`src/rtl/alu_arbiter_pkg.sv`:
```
// Purpose: shared opcode/flag definitions for the ALU sharing arbiter.
// Latency: n/a (definitions only).
// Backpressure: n/a.
package alu_arbiter_pkg;

   localparam logic [4:0] OP_ADD = 5'b00000;
   localparam logic [4:0] OP_SUB = 5'b00001;
   localparam logic [4:0] OP_AND = 5'b00010;
   localparam logic [4:0] OP_OR  = 5'b00011;
   localparam logic [4:0] OP_SLL = 5'b00100;
   localparam logic [4:0] OP_SRA = 5'b00101;

   // Bit positions inside the 4-bit response flags word.
   localparam int FLAG_ERR = 3;
   localparam int FLAG_OVF = 2;
   localparam int FLAG_LT  = 1;
   localparam int FLAG_NE  = 0;

   function automatic logic op_legal(input logic [4:0] op);
      return (op == OP_ADD) || (op == OP_SUB) || (op == OP_AND) ||
             (op == OP_OR)  || (op == OP_SLL) || (op == OP_SRA);
   endfunction

endpackage

```
`src/rtl/alu_rsp_slot.sv`:
```
// Purpose: one-deep response register plus saturating grant counter for one port.
// Latency: response valid the cycle after accept.
// Backpressure: slot stays full until rsp_ready; the arbiter refuses new grants while full and not draining.
module alu_rsp_slot
   import alu_arbiter_pkg::*;
#(
   parameter int CNT_W = 16
)
(
   input  logic             clock,
   input  logic             reset,
   input  logic             accept,
   input  logic             rsp_ready,
   input  logic [4:0]       opcode,
   input  logic [31:0]      alu_result,
   input  logic             alu_overflow,
   input  logic             alu_isLessThan,
   input  logic             alu_isNotEqual,
   output logic             rsp_valid,
   output logic [31:0]      result,
   output logic [3:0]       flags,
   output logic [CNT_W-1:0] gnt_cnt
);

   logic        legal;
   logic [31:0] cap_result;
   logic [3:0]  cap_flags;

   assign legal = op_legal(opcode);

   // Illegal opcodes return a zero result with only the error flag set.
   always_comb begin
      cap_flags  = 4'b0000;
      cap_result = 32'd0;
      if (legal) begin
         cap_result         = alu_result;
         cap_flags[FLAG_OVF] = alu_overflow;
         cap_flags[FLAG_LT]  = alu_isLessThan;
         cap_flags[FLAG_NE]  = alu_isNotEqual;
      end else begin
         cap_flags[FLAG_ERR] = 1'b1;
      end
   end

   // Load on accept (new data beats a same-cycle drain), otherwise clear on drain.
   always_ff @(posedge clock) begin
      if (reset) begin
         rsp_valid <= 1'b0;
         result    <= 32'd0;
         flags     <= 4'b0000;
         gnt_cnt   <= '0;
      end else if (accept) begin
         rsp_valid <= 1'b1;
         result    <= cap_result;
         flags     <= cap_flags;
         if (gnt_cnt != {CNT_W{1'b1}}) begin
            gnt_cnt <= gnt_cnt + 1'b1;
         end
      end else if (rsp_ready && rsp_valid) begin
         rsp_valid <= 1'b0;
      end
   end

endmodule

```
`src/rtl/alu_arbiter.sv`:
```
// Purpose: shares one combinational ALU between execute stage (port 0) and helper unit (port 1).
// Latency: grant is combinational; response valid one cycle after the grant.
// Backpressure: a port with a full, undrained response slot is not granted.
module alu_arbiter
   import alu_arbiter_pkg::*;
#(
   parameter int FIXED_PRIO = 0,
   parameter int CNT_W      = 16
)
(
   input  logic             clock,
   input  logic             reset,
   input  logic             rq0_valid,
   output logic             rq0_ready,
   input  logic [31:0]      rq0_opA,
   input  logic [31:0]      rq0_opB,
   input  logic [4:0]       rq0_opcode,
   input  logic [4:0]       rq0_shamt,
   input  logic             rq1_valid,
   output logic             rq1_ready,
   input  logic [31:0]      rq1_opA,
   input  logic [31:0]      rq1_opB,
   input  logic [4:0]       rq1_opcode,
   input  logic [4:0]       rq1_shamt,
   output logic             rs0_valid,
   input  logic             rs0_ready,
   output logic [31:0]      rs0_result,
   output logic [3:0]       rs0_flags,
   output logic             rs1_valid,
   input  logic             rs1_ready,
   output logic [31:0]      rs1_result,
   output logic [3:0]       rs1_flags,
   output logic [31:0]      alu_opA,
   output logic [31:0]      alu_opB,
   output logic [4:0]       alu_opcode,
   output logic [4:0]       alu_shamt,
   input  logic [31:0]      alu_result,
   input  logic             alu_isNotEqual,
   input  logic             alu_isLessThan,
   input  logic             alu_overflow,
   output logic [CNT_W-1:0] gnt_cnt0,
   output logic [CNT_W-1:0] gnt_cnt1
);

   logic elig0, elig1;
   logic gnt0, gnt1;
   logic last1;   // 1 when port 1 won the most recent grant

   // A full slot that drains this cycle can take a new response.
   assign elig0 = rq0_valid && (!rs0_valid || rs0_ready);
   assign elig1 = rq1_valid && (!rs1_valid || rs1_ready);

   // Pick at most one winner; no grants are issued while reset is asserted.
   always_comb begin
      gnt0 = 1'b0;
      gnt1 = 1'b0;
      if (!reset) begin
         if (elig0 && elig1) begin
            if ((FIXED_PRIO != 0) || last1) gnt0 = 1'b1;
            else                            gnt1 = 1'b1;
         end else begin
            gnt0 = elig0;
            gnt1 = elig1;
         end
      end
   end

   assign rq0_ready = gnt0;
   assign rq1_ready = gnt1;

   // Round-robin pointer moves only on a grant; reset makes port 0 win first.
   always_ff @(posedge clock) begin
      if (reset)     last1 <= 1'b1;
      else if (gnt0) last1 <= 1'b0;
      else if (gnt1) last1 <= 1'b1;
   end

   // Drive the shared ALU from the winner, zero when idle.
   always_comb begin
      alu_opA    = 32'd0;
      alu_opB    = 32'd0;
      alu_opcode = 5'd0;
      alu_shamt  = 5'd0;
      if (gnt0) begin
         alu_opA    = rq0_opA;
         alu_opB    = rq0_opB;
         alu_opcode = rq0_opcode;
         alu_shamt  = rq0_shamt;
      end else if (gnt1) begin
         alu_opA    = rq1_opA;
         alu_opB    = rq1_opB;
         alu_opcode = rq1_opcode;
         alu_shamt  = rq1_shamt;
      end
   end

   alu_rsp_slot #(.CNT_W(CNT_W)) u_slot0 (
      .clock          (clock),
      .reset          (reset),
      .accept         (gnt0),
      .rsp_ready      (rs0_ready),
      .opcode         (alu_opcode),
      .alu_result     (alu_result),
      .alu_overflow   (alu_overflow),
      .alu_isLessThan (alu_isLessThan),
      .alu_isNotEqual (alu_isNotEqual),
      .rsp_valid      (rs0_valid),
      .result         (rs0_result),
      .flags          (rs0_flags),
      .gnt_cnt        (gnt_cnt0)
   );

   alu_rsp_slot #(.CNT_W(CNT_W)) u_slot1 (
      .clock          (clock),
      .reset          (reset),
      .accept         (gnt1),
      .rsp_ready      (rs1_ready),
      .opcode         (alu_opcode),
      .alu_result     (alu_result),
      .alu_overflow   (alu_overflow),
      .alu_isLessThan (alu_isLessThan),
      .alu_isNotEqual (alu_isNotEqual),
      .rsp_valid      (rs1_valid),
      .result         (rs1_result),
      .flags          (rs1_flags),
      .gnt_cnt        (gnt_cnt1)
   );

endmodule
```
`config.mk`:
```
export PLATFORM = asap7
export DESIGN_NAME = alu_arbiter
export DESIGN_NICKNAME = d
export VERILOG_FILES = /design/src/rtl/alu_arbiter_pkg.sv /design/src/rtl/alu_rsp_slot.sv /design/src/rtl/alu_arbiter.sv
export SDC_FILE = /design/constraint.sdc
export NUM_CORES = 1
export LEC_CHECK = 0
export ABC_AREA = 1
export BUFFER_PORTS_ARGS = -buffer_cell BUFx2_ASAP7_75t_R
export CAP_MARGIN = 10
export CORE_MARGIN = 2.5
export CORE_UTILIZATION = 52
export CORNER = BC
export DETAILED_ROUTE_END_ITERATION = 16
export PLACE_DENSITY = 0.9
export SYNTH_ARGS = -nofsm -noshare
export SYNTH_HDL_FRONTEND = slang
export SYNTH_SLANG_ARGS = --single-unit
```
`constraint.sdc`:
```
# times in ps, capacitances in fF
create_clock -name clock -period 410 [get_ports clock]
set_input_delay 61.5 -clock clock [delete_from_list [all_inputs] [get_ports clock]]
set_output_delay 61.5 -clock clock [all_outputs]
set_load 5 [all_outputs]
```
---- Yosys cells after proc, flatten, opt, wreduce, memory -nomap -nowiden ----
Index checks and enable logic that the tools add are counted.
storage, ports and cells
  bits in registers ....................... 107
  logic and storage cells ................. 61
  input bits .............................. 189
  output and inout bits ................... 182
operators by class
  mux-type cells .......................... 23
  reductions and logical operators ........ 20
  $add $sub $neg .......................... 2
  equal/unequal tests ..................... 7
operators by type and width
  kind                   number
  $mux 32                5
  $add 16x1->16 const B  2
  $ne 16x16->1 const B   2
  $mux 5                 4
  $mux 1                 13
  $eq 5x2->1 const B     2
  $eq 5x3->1 const B     2
  $logic_or 1x1->1       7
  $reduce_bool 2->1      3
  $eq 5x1->1 const B     1
  $logic_and 1x1->1      5
  $logic_not 5->1        1
  $reduce_and 2->1       2
  $mux 3                 1
  $logic_not 1->1        2

---- Longest topological paths before layout ----
Gate-level depths: netlist (run 1).
  word-level depth ........................ 15
  depth in mapped cells ................... 9
  depth with buffers taken out ............ 9

---- Modules after synthesis ----
A second synthesis (run 1) with hierarchy kept.
unflattened totals
  cell total of the unflattened synthesis .. 895
  area total of the unflattened synthesis .. 110.137 sq um
modules (own cells, without submodules)
  module        area an instance (sq um)  times used  cells each  sequential area each (sq um)
  alu_rsp_slot  37.602                    2           305         15.455
  alu_arbiter   34.934                    1           285         0.292

---- Least setup slack after synthesis (run 1) ----
No wires, ideal clock.
  path type ............................... input to output
  start point ............................. input rs1_ready
  end point ............................... output alu_opA[0]
  buffers on the path ..................... 2
  arrival time ............................ 207.0 ps
  slack ................................... 141.5 ps
  cell stages on the path ................. 7
  cell sequence ........................... OAI21x1 NOR2x2 NAND2x1 INVx1 BUFx2 BUFx2 AO32x1
between the ends
  word-level cells in the longest chain between the ends .. 7
  elaborated cells on any way between the ends .. 9
RTL lines
  item                   RTL line           RTL
  start: declaration     alu_arbiter.sv:30  input logic rs1_ready,
  $logic_or 1x1->1 (*)   alu_arbiter.sv:51  assign elig1 = rq1_valid && (!rs1_valid || rs1_ready);
  $logic_and 1x1->1 (*)  alu_arbiter.sv:51
  $logic_and 1x1->1      alu_arbiter.sv:58  if (elig0 && elig1) begin
  $mux 1                 alu_arbiter.sv:58
  $mux 1                 alu_arbiter.sv:57  if (!reset) begin
  $mux 32                alu_arbiter.sv:89  end else if (gnt1) begin
  $mux 32 (*)            alu_arbiter.sv:84  if (gnt0) begin
  end: declaration       alu_arbiter.sv:33  output logic [31:0] alu_opA,
Every way passes the cells marked *; elsewhere a longest branch is shown, timed or not.

---- Final worst setup path (run 1) ----
  start point ............................. register u_slot1.rsp_valid
  end point ............................... output alu_shamt[0]
between the ends
  word-level cells in the longest chain between the ends .. 8
  elaborated cells on any way between the ends .. 10
RTL lines
  item                      RTL line            RTL
  start: declaration        alu_rsp_slot.sv:19  output logic rsp_valid,
  start signal: assignment  alu_rsp_slot.sv:48  rsp_valid <= 1'b0;
  start signal: assignment  alu_rsp_slot.sv:53  rsp_valid <= 1'b1;
  start signal: assignment  alu_rsp_slot.sv:60  rsp_valid <= 1'b0;
  $logic_not 1->1 (*)       alu_arbiter.sv:51
  $logic_or 1x1->1 (*)      alu_arbiter.sv:51
  $logic_and 1x1->1 (*)     alu_arbiter.sv:51
  $logic_and 1x1->1         alu_arbiter.sv:58
  $mux 1                    alu_arbiter.sv:58
  $mux 1                    alu_arbiter.sv:57
  $mux 5                    alu_arbiter.sv:89
  $mux 5 (*)                alu_arbiter.sv:84
  end: declaration          alu_arbiter.sv:36   output logic [4:0] alu_shamt,
Marked as above.

==> results of run 1 <==
==> layer usage <==
layer,up-vias,part of all wire
M7,-,0
M6,0,0
M5,2,0.098
M4,183,0.24
M3,761,0.39
M2,4226,0.27
M1,3142,-
==> worst max-delay path by stage <==
stage	to	slack (ps)	cells after the start
2_1_floorplan	alu_opA[0]	142	7
3_3_place_gp	u_slot1.gnt_cnt[7]	92	11
3_5_place_dp	u_slot1.gnt_cnt[7]	90	11
4_1_cts	alu_opB[5]	69	8
5_1_grt	alu_shamt[1]	48	8
6_report	alu_shamt[0]	57	7
==> kinds of logic after synthesis <==
family                 count (synthesis)
AND/OR/NAND/NOR                      173
buffers and inverters                176
XOR/XNOR                               9
AO/OA/AOI/OAI                        266
flip-flops                           107
==> power groups by stage <==
stage	Combinational, W	Clock (W)	Sequential (W)
final	0.000347	0.000243	0.000434
after global routing	0.000360	0.000254	0.000436
after CTS	0.000347	0.000244	0.000434
after detailed placement	0.000346	0	0.000450
after global placement	0.000344	0	0.000449
after floorplan	0.000241	0	0.000448
==> synthesized netlist by cell type <==
cell      instances
AND2x2           14
AND2x4            1
AND3x1            6
AND4x1            1
AO21x1           73
AO221x1           1
AO32x1           72
AOI211x1          1
AOI21x1          90
BUFx12f           6
BUFx2            48
BUFx3             2
DFFHQNx1        107
INVx1           114
INVx2             5
INVx4             1
NAND2x1          51
NAND2x2           9
NAND3x1          19
NAND3x2          32
NOR2x1           35
NOR2x2            4
NOR3x2            1
OA21x2            7
OAI21x1          22
XOR2x2            9
==> state kept, by name, summed over array words and instances (netlist names) <==
signal and count:
u_slot0.result 32, u_slot1.result 32, u_slot0.gnt_cnt 16, u_slot1.gnt_cnt 16
u_slot0.flags 4, u_slot1.flags 4, last1 1, u_slot0.rsp_valid 1
u_slot1.rsp_valid 1
==> through the flow <==
stage	setup slack (ps)	cells	power, W	instance area (um2)
6_report	56.67	1173	0.001024	124.7
5_1_grt	47.92	1173	0.001050	124.7
4_1_cts	69.06	1173	0.001025	124.7
3_5_place_dp	90.26	1158	0.0007960	122.6
3_3_place_gp	92.37	1158	0.0007933	122.6
2_1_floorplan	141.5	731	0.0006898	96.23
==> area by class of cell <==
class / count / area (um2) / area share
clock buffer: 12 / 1.589 / 0.01275
tap: 98 / 2.858 / 0.02292
timing repair buffer: 385 / 28.69 / 0.2301
sequential: 107 / 31.20 / 0.2503
multi-input combinational: 448 / 54.41 / 0.4364
inverter: 120 / 5.395 / 0.04327
clock inverter: 3 / 0.5249 / 0.004210
==> layout by cell type (no fill, tap or decap), types with 2 or more instances in the layout <==
| cell | Yosys | routed |
|---|---|---|
| AND2x2 | 14 | 14 |
| AND3x1 | 6 | 6 |
| AO21x1 | 73 | 73 |
| AO32x1 | 72 | 72 |
| AOI21x1 | 90 | 90 |
| BUFx2 | 48 | 370 |
| BUFx3 | 2 | 8 |
| BUFx4 | 0 | 9 |
| BUFx4f | 0 | 2 |
| BUFx6f | 0 | 7 |
| DFFHQNx1 | 107 | 107 |
| INVx1 | 114 | 112 |
| INVx2 | 5 | 7 |
| INVx5 | 0 | 2 |
| NAND2x1 | 51 | 51 |
| NAND2x2 | 9 | 9 |
| NAND3x1 | 19 | 19 |
| NAND3x2 | 32 | 32 |
| NOR2x1 | 35 | 35 |
| NOR2x2 | 4 | 4 |
| OA21x2 | 7 | 7 |
| OAI21x1 | 22 | 22 |
| XOR2x2 | 9 | 9 |
==> critical path, stage by stage (launching register included) <==
cell	delay, ps
DFFHQNx1	48
OAI21x1	23
NOR2x2	20
NAND2x1	19
INVx2	25
BUFx6f	28
AO32x1	35
BUFx2	21
==> impl_metrics.json, run 1 <==
{
  "diodes": 0,
  "core_region_area_um2": 179.3,
  "hold_start": "alu_isNotEqual",
  "total_leakage_power_nw": 72.85,
  "required_ps": 349,
  "grt_use_m4": 0.1246,
  "std_cell_rows": 49,
  "busiest_layer": "M2",
  "drive_gt1_frac": 0.4512,
  "cts_root_buffer": "BUFx4",
  "gp_routability_congestion": 0.6463,
  "p_sw_w": 0.0003666,
  "cap_violations": 0,
  "crit_path_end_kind": "output port",
  "synth.avg_cell_area_um2": 0.1316,
  "synth_top_area_frac": 0.3242,
  "cts_buffer_depth": 2,
  "grtUsageTotal": 0.1114,
  "setup_violations": 0,
  "hold_depth": 3,
  "finClkSkew_ps": 4.165,
  "seq_power_share": 0.424,
  "synth_comb_area_leader": "compound AO/OA/AOI/OAI gates",
  "comb_power_share": 0.338,
  "port_buffers": 370,
  "postCtsResizedCells": 0,
  "synth_xor_area_frac": 0.01500,
  "rsz0062_at_grt": "no",
  "hold_buffers": 0,
  "yosys.area_share.simple": 0.2503,
  "m3_usage": 0.1839,
  "grt_max_degree": 83,
  "firstDrtPassIters": 4,
  "post_drt_via_cell_ratio": 7.088,
  "dp_hpwl_um": 2757,
  "wl_m3_um": 1278,
  "cp_max_fo": 48,
  "die_height_um": 18.60,
  "cts_setup_buffers": 0,
  "power.density_mw_per_mm2": 8215,
  "yosysSeqAreaShare": 0.3242,
  "fmax_mhz": 2830,
  "r2r-end": "u_slot1.gnt_cnt[12]",
  "synth.cell_area_um2": 96.23,
  "worstMarginPinSlew_ps": 263.3,
  "fp.dieArea_um2": 346.1,
  "synth_fa_ha_area_frac": 0,
  "n_fill_cell": 883,
  "dieWidth_um": 18.60,
  "ioPinCount": 371,
  "status": "completed",
  "drcViolationCount": 0,
  "routed_wl_um": 3283,
  "clkLatencyLatePin_ps": 51,
  "switching_share": 0.3580,
  "cts.sinks": 107,
  "netlist_instances": 731,
  "ys_warn_count": 1,
  "drt-wirelength-per-cell_um": 2.799,
  "netlist.top_cell.by_area": "DFFHQNx1",
  "cts_buffers": 9,
  "synth_fp_nets": 920,
  "htree_levels": 3,
  "vdd_drop_max_v": 0.002609,
  "grt_pass1_vias": 7919,
  "crit_type": "reg2out",
  "slew_headroom": 0.1771,
  "hold_violations": 0,
  "ant_nets": 0,
  "period_share": 0.8618,
  "period_needed_ps": 353.3,
  "clk_pin_slew_ps": 24,
  "grt_util_m2": 0.1870,
  "critical_path_arrival_ps": 292,
  "crit_start": "u_slot1.rsp_valid",
  "whs_ps": 30.21,
  "rr_startpoint": "u_slot0.rsp_valid",
  "internal-power_w": 0.0006574,
  "num_vias": 8314,
  "finalMaxSlewViolations": 0,
  "clockPowerShare": 0.238,
  "drt_iter0_drc": 226,
  "overflow": 0,
  "min_to": "u_slot1.flags[0]",
  "area_growth_pct": 29.56,
  "fin_util": 0.6953,
  "nNetsFinal": 1260,
  "tns_ps": 0,
  "synth_compound_area_frac": 0.3002,
  "cts_tree": "built",
  "r2r_cells": 10,
  "hold_class": "in2reg",
  "wl_m4_um": 795,
  "timing.reg2reg.setup_slack_ps": 99,
  "m2_length_um": 887,
  "grt_pass1_wl_um": 4742,
  "start_util": 0.5366,
  "cp-start-kind": "flip-flop",
  "ys_types": 26,
  "synth_seq_cells": 107,
  "synthTopCellsByArea": "DFFHQNx1 (32%), AOI21x1 (11%), NAND3x2 (9.7%)"
}
No activity file was read; power rests on OpenSTA's default activity.
==> run 2: changes to the inputs <==
--- a/config.mk
+++ b/config.mk
@@ -6,13 +6,13 @@
 export NUM_CORES = 1
 export LEC_CHECK = 0
 export ABC_AREA = 1
-export BUFFER_PORTS_ARGS = -buffer_cell BUFx2_ASAP7_75t_R
 export CAP_MARGIN = 10
 export CORE_MARGIN = 2.5
-export CORE_UTILIZATION = 52
+export CORE_UTILIZATION = 55
 export CORNER = BC
 export DETAILED_ROUTE_END_ITERATION = 16
-export PLACE_DENSITY = 0.9
+export DONT_BUFFER_PORTS = 1
+export PLACE_DENSITY = 0.75
 export SYNTH_ARGS = -nofsm -noshare
 export SYNTH_HDL_FRONTEND = slang
 export SYNTH_SLANG_ARGS = --single-unit
==> impl_metrics.json, run 2 (synthesis gave the netlist of run 1 again) <==
{
  "total_leakage_power_nw": 54.93,
  "timing.reg2reg.setup_slack_ps": 40,
  "critical_path_arrival_ps": 313,
  "fp.dieArea_um2": 332.2,
  "cts_setup_buffers": 0,
  "port_buffers": 0,
  "cts_buffer_depth": 2,
  "grt_max_degree": 86,
  "postCtsResizedCells": 0,
  "finClkSkew_ps": 4.906,
  "status": "completed",
  "clockPowerShare": 0.316,
  "post_drt_via_cell_ratio": 8.490,
  "dieWidth_um": 18.23,
  "n_fill_cell": 857,
  "power.density_mw_per_mm2": 10180,
  "ioPinCount": 371,
  "regArea_um2": 31.20,
  "cts_buffers": 9,
  "worstMarginPinSlew_ps": 194.6,
  "setup_violations": 0,
  "vdd_drop_max_v": 0.002356,
  "num_vias": 6775,
  "hold_depth": 1,
  "hold_buffers": 0,
  "r2r_cells": 9,
  "p_sw_w": 0.0003346,
  "ant_nets": 0,
  "grt_util_m2": 0.1734,
  "min_to": "u_slot0.gnt_cnt[10]",
  "area_growth_pct": 1.742,
  "hold_start": "reset",
  "dp_hpwl_um": 2542,
  "period_share": 0.9144,
  "switching_share": 0.3357,
  "clk_pin_slew_ps": 23,
  "diodes": 0,
  "crit_path_end_kind": "output port",
  "hold_class": "in2reg",
  "drcViolationCount": 0,
  "grt_pass1_wl_um": 4196,
  "htree_levels": 3,
  "rr_startpoint": "u_slot0.rsp_valid",
  "die_height_um": 18.23,
  "drt_iter0_drc": 156,
  "grt_use_m4": 0.1140,
  "start_util": 0.5635,
  "internal-power_w": 0.0006622,
  "cts.sinks": 107,
  "cp-start-kind": "flip-flop",
  "final_common_cell": "INVx1",
  "grt_pass1_vias": 6324,
  "cts_root_buffer": "BUFx4",
  "required_ps": 349,
  "busiest_layer": "M3",
  "slew_headroom": 0.3920,
  "overflow": 0,
  "comb_power_share": 0.248,
  "firstDrtPassIters": 4,
  "drive_gt1_frac": 0.1595,
  "cap_violations": 0,
  "grtUsageTotal": 0.1054,
  "m3_usage": 0.1896,
  "seq_power_share": 0.436,
  "std_cell_rows": 48,
  "cp_max_fo": 77,
  "fmax_mhz": 2667,
  "cts_tree": "built",
  "gp_routability_congestion": 0.6126,
  "final_cell_mix": "INVx1 (112), DFFHQNx1 (107), AOI21x1 (90)",
  "tns_ps": 0,
  "routed_wl_um": 3050,
  "crit_type": "reg2out",
  "period_needed_ps": 374.9,
  "core_region_area_um2": 170.8,
  "drt-wirelength-per-cell_um": 3.822,
  "r2r-end": "u_slot1.gnt_cnt[8]",
  "finalMaxSlewViolations": 0,
  "reg_top3": "u_slot0.result: 32 flops, u_slot1.result: 32 flops",
  "hold_violations": 0,
  "multi_input_area_um2": 54.41,
  "rsz0062_at_grt": "no",
  "whs_ps": 12.00,
  "nNetsFinal": 887,
  "clkLatencyLatePin_ps": 52
}
## run 2: layer usage
layer  routed length, um  vias up
M1                     -     2395
M2                   822     3460
M3                  1239      716
M4                   690      198
M5                   296        6
M6                     1        0
M7                     0        -
## run 2: area by class of cell
type / count / share of cell area
Clock inverter: 1 / 0.003574
Multi-Input combinational cell: 448 / 0.5558
Inverter: 120 / 0.05510
Sequential cell: 107 / 0.3187
Timing Repair Buffer: 12 / 0.01191
Clock buffer: 14 / 0.02636
Tap cell: 96 / 0.02859
## run 2: metrics by stage
stage,power [W],util,worst slack [ps],std cells,instance area [um2]
2_1_floorplan,0.0006898,-,141.5,731,96.23
3_3_place_gp,0.0006951,0.5562,82.19,783,94.97
3_5_place_dp,0.0006979,0.5562,72.05,783,94.97
4_1_cts,0.0009994,0.5733,46.99,798,97.90
5_1_grt,0.001020,0.5733,28.45,798,97.90
6_report,0.0009968,0.5733,35.09,798,97.90
## run 2: worst max-delay path by stage
stage,startpoint,to,slack (ps),depth (start not counted)
final,u_slot0.rsp_valid,alu_opA[16],35,6
after global routing,u_slot0.rsp_valid,alu_opA[16],28,6
after CTS,u_slot0.rsp_valid,alu_opA[10],47,6
after detailed placement,rq0_valid,u_slot1.gnt_cnt[7],72,9
after global placement,rq0_valid,u_slot1.gnt_cnt[7],82,9
after floorplan,rs1_ready,alu_opA[0],142,7
## run 2: worst max-delay path, stage by stage, from the launching register on
cell      delay [ps]
DFFHQNx1          54
INVx4             13
AOI21x1           16
NAND2x2           17
NAND2x1           16
INVx2             34
AO32x1            68
## run 2: power groups by stage
stage,registers (W),clock network (W),logic [W]
finish,0.000435,0.000315,0.000247
global route,0.000436,0.000327,0.000257
CTS,0.000435,0.000316,0.000248
detailed placement,0.000450,0,0.000248
global placement,0.000450,0,0.000246
floorplan,0.000448,0,0.000241
==> run 3: changes to the inputs <==
--- a/config.mk
+++ b/config.mk
@@ -7,12 +7,16 @@
 export LEC_CHECK = 0
 export ABC_AREA = 1
 export CAP_MARGIN = 10
+export CELL_PAD_IN_SITES_DETAIL_PLACEMENT = 1
+export CELL_PAD_IN_SITES_GLOBAL_PLACEMENT = 1
 export CORE_MARGIN = 2.5
-export CORE_UTILIZATION = 55
+export CORE_UTILIZATION = 51
 export CORNER = BC
+export CTS_CLUSTER_SIZE = 25
 export DETAILED_ROUTE_END_ITERATION = 16
 export DONT_BUFFER_PORTS = 1
-export PLACE_DENSITY = 0.75
+export PLACE_DENSITY = 0.89
 export SYNTH_ARGS = -nofsm -noshare
 export SYNTH_HDL_FRONTEND = slang
 export SYNTH_SLANG_ARGS = --single-unit
+export TNS_END_PERCENT = 20
==> impl_metrics.json, run 3 (synthesis gave the netlist of run 1 again) <==
{
  "min_to": "u_slot1.result[27]",
  "final_cell_mix": "INVx1 (112), DFFHQNx1 (107), AOI21x1 (90)",
  "crit_type": "reg2out",
  "hold_class": "in2reg",
  "hold_buffers": 0,
  "drive_gt1_frac": 0.1607,
  "area_growth_pct": 1.091,
  "slew_headroom": 0.3926,
  "dp_slack_ps": 67.28,
  "setup_violations": 0,
  "m2_length_um": 866,
  "diodes": 0,
  "cts_buffers": 9,
  "power.density_mw_per_mm2": 9402,
  "drcViolationCount": 0,
  "final_area_um2": 97.28,
  "fmax_mhz": 2688,
  "start_util": 0.5217,
  "dieWidth_um": 18.74,
  "fin_util": 0.5274,
  "period_needed_ps": 372.0,
  "firstDrtPassIters": 4,
  "finClkSkew_ps": 4.637,
  "clkLatencyLatePin_ps": 51,
  "final_common_cell": "INVx1",
  "clk_pin_slew_ps": 25,
  "cp_max_fo": 76,
  "timing.reg2reg.setup_slack_ps": 50,
  "cts_setup_buffers": 0,
  "std_cell_rows": 50,
  "overflow": 0,
  "cts_buffer_depth": 2,
  "r2r-end": "u_slot1.gnt_cnt[6]",
  "grt_pass1_wl_um": 4601,
  "cp-start-kind": "flip-flop",
  "gp_routability_congestion": 0.6349,
  "grt_max_degree": 86,
  "vdd_drop_max_v": 0.002462,
  "cts_tree": "built",
  "hold_depth": 2,
  "port_buffers": 0,
  "wl_m3_um": 1448,
  "hold_violations": 0,
  "critical_path_arrival_ps": 311,
  "n_fill_cell": 1170,
  "ioPinCount": 371,
  "routed_wl_um": 3335,
  "grtUsageTotal": 0.1112,
  "postCtsResizedCells": 0,
  "rr_startpoint": "u_slot0.rsp_valid",
  "total_leakage_power_nw": 53.87,
  "crit_path_end_kind": "output port",
  "cap_violations": 0,
  "fin_cells": 803,
  "fp.dieArea_um2": 351.0,
  "dp_hpwl_um": 2811,
  "required_ps": 349,
  "finalMaxSlewViolations": 0,
  "wl_m4_um": 658,
  "layout_setup_ws_ps": 37.98,
  "die_height_um": 18.74,
  "drt_iter0_drc": 148,
  "hold_start": "alu_result[27]",
  "r2r_cells": 9,
  "placed_cells": 787,
  "cts.sinks": 107,
  "rsz0062_at_grt": "no",
  "period_share": 0.9074,
  "tns_ps": 0,
  "cts_root_buffer": "BUFx4",
  "num_vias": 6711,
  "htree_levels": 3,
  "drt-wirelength-per-cell_um": 4.153,
  "placed_area_um2": 95.09,
  "ant_nets": 0,
  "worstMarginPinSlew_ps": 194.4,
  "grt_pass1_vias": 6633,
  "nNetsFinal": 887,
  "post_drt_via_cell_ratio": 8.357,
  "reg_top3": "u_slot0.result: 32 flops, u_slot1.result: 32 flops",
  "core_region_area_um2": 184.4,
  "status": "completed"
}
==> run 3: area by class of cell <==
class | count | area [um2] | area share
multi-input combinational | 448 | 54.41 | 0.5594
sequential | 107 | 31.20 | 0.3207
inverter | 120 | 5.395 | 0.05546
tap | 100 | 2.916 | 0.02998
clock buffer | 11 | 1.268 | 0.01304
timing repair buffer | 12 | 1.166 | 0.01199
clock inverter | 5 | 0.9185 | 0.009442
==> run 3: per-stage QoR <==
stage	total power (W)	hold slack, ps
after floorplan	0.0006898	35.14
after global placement	0.0006966	36.04
after detailed placement	0.0007012	36.92
after CTS	0.0009194	11.96
after global routing	0.0009392	8.642
final	0.0009146	14.92
==> run 3: power breakdown <==
group	internal, W	switching (W)
logic	0.0000664	0.000183
clock network	0.0000858	0.000145
registers	0.000421	0.0000135
==> run 3: worst max-delay path by stage <==
stage / from / slack (ps) / to / cells after the start
final: u_slot1.rsp_valid / 38 / alu_opB[31] / 5
after global routing: u_slot1.rsp_valid / 27 / alu_opB[31] / 5
after CTS: u_slot1.rsp_valid / 45 / alu_opB[31] / 5
after detailed placement: reset / 67 / u_slot1.gnt_cnt[11] / 7
after global placement: rq0_valid / 77 / u_slot1.gnt_cnt[7] / 9
after floorplan: rs1_ready / 142 / alu_opA[0] / 7
==> run 3: routing by layer <==
| layer | track usage | share of wire |
|---|---|---|
| M2 | 0.1684 | 0.26 |
| M3 | 0.2105 | 0.43 |
| M4 | 0.1073 | 0.20 |
| M5 | 0.06770 | 0.11 |
| M6 | 0 | 0.00030 |
| M7 | 0 | 0 |
==> run 3: worst max-delay path, cell delays in order (launching register included) <==
cell and delay, ps:
DFFHQNx1 48, OAI21x1 24, NOR2x2 22, NAND2x1 25, INVx2 44, AO32x1 65
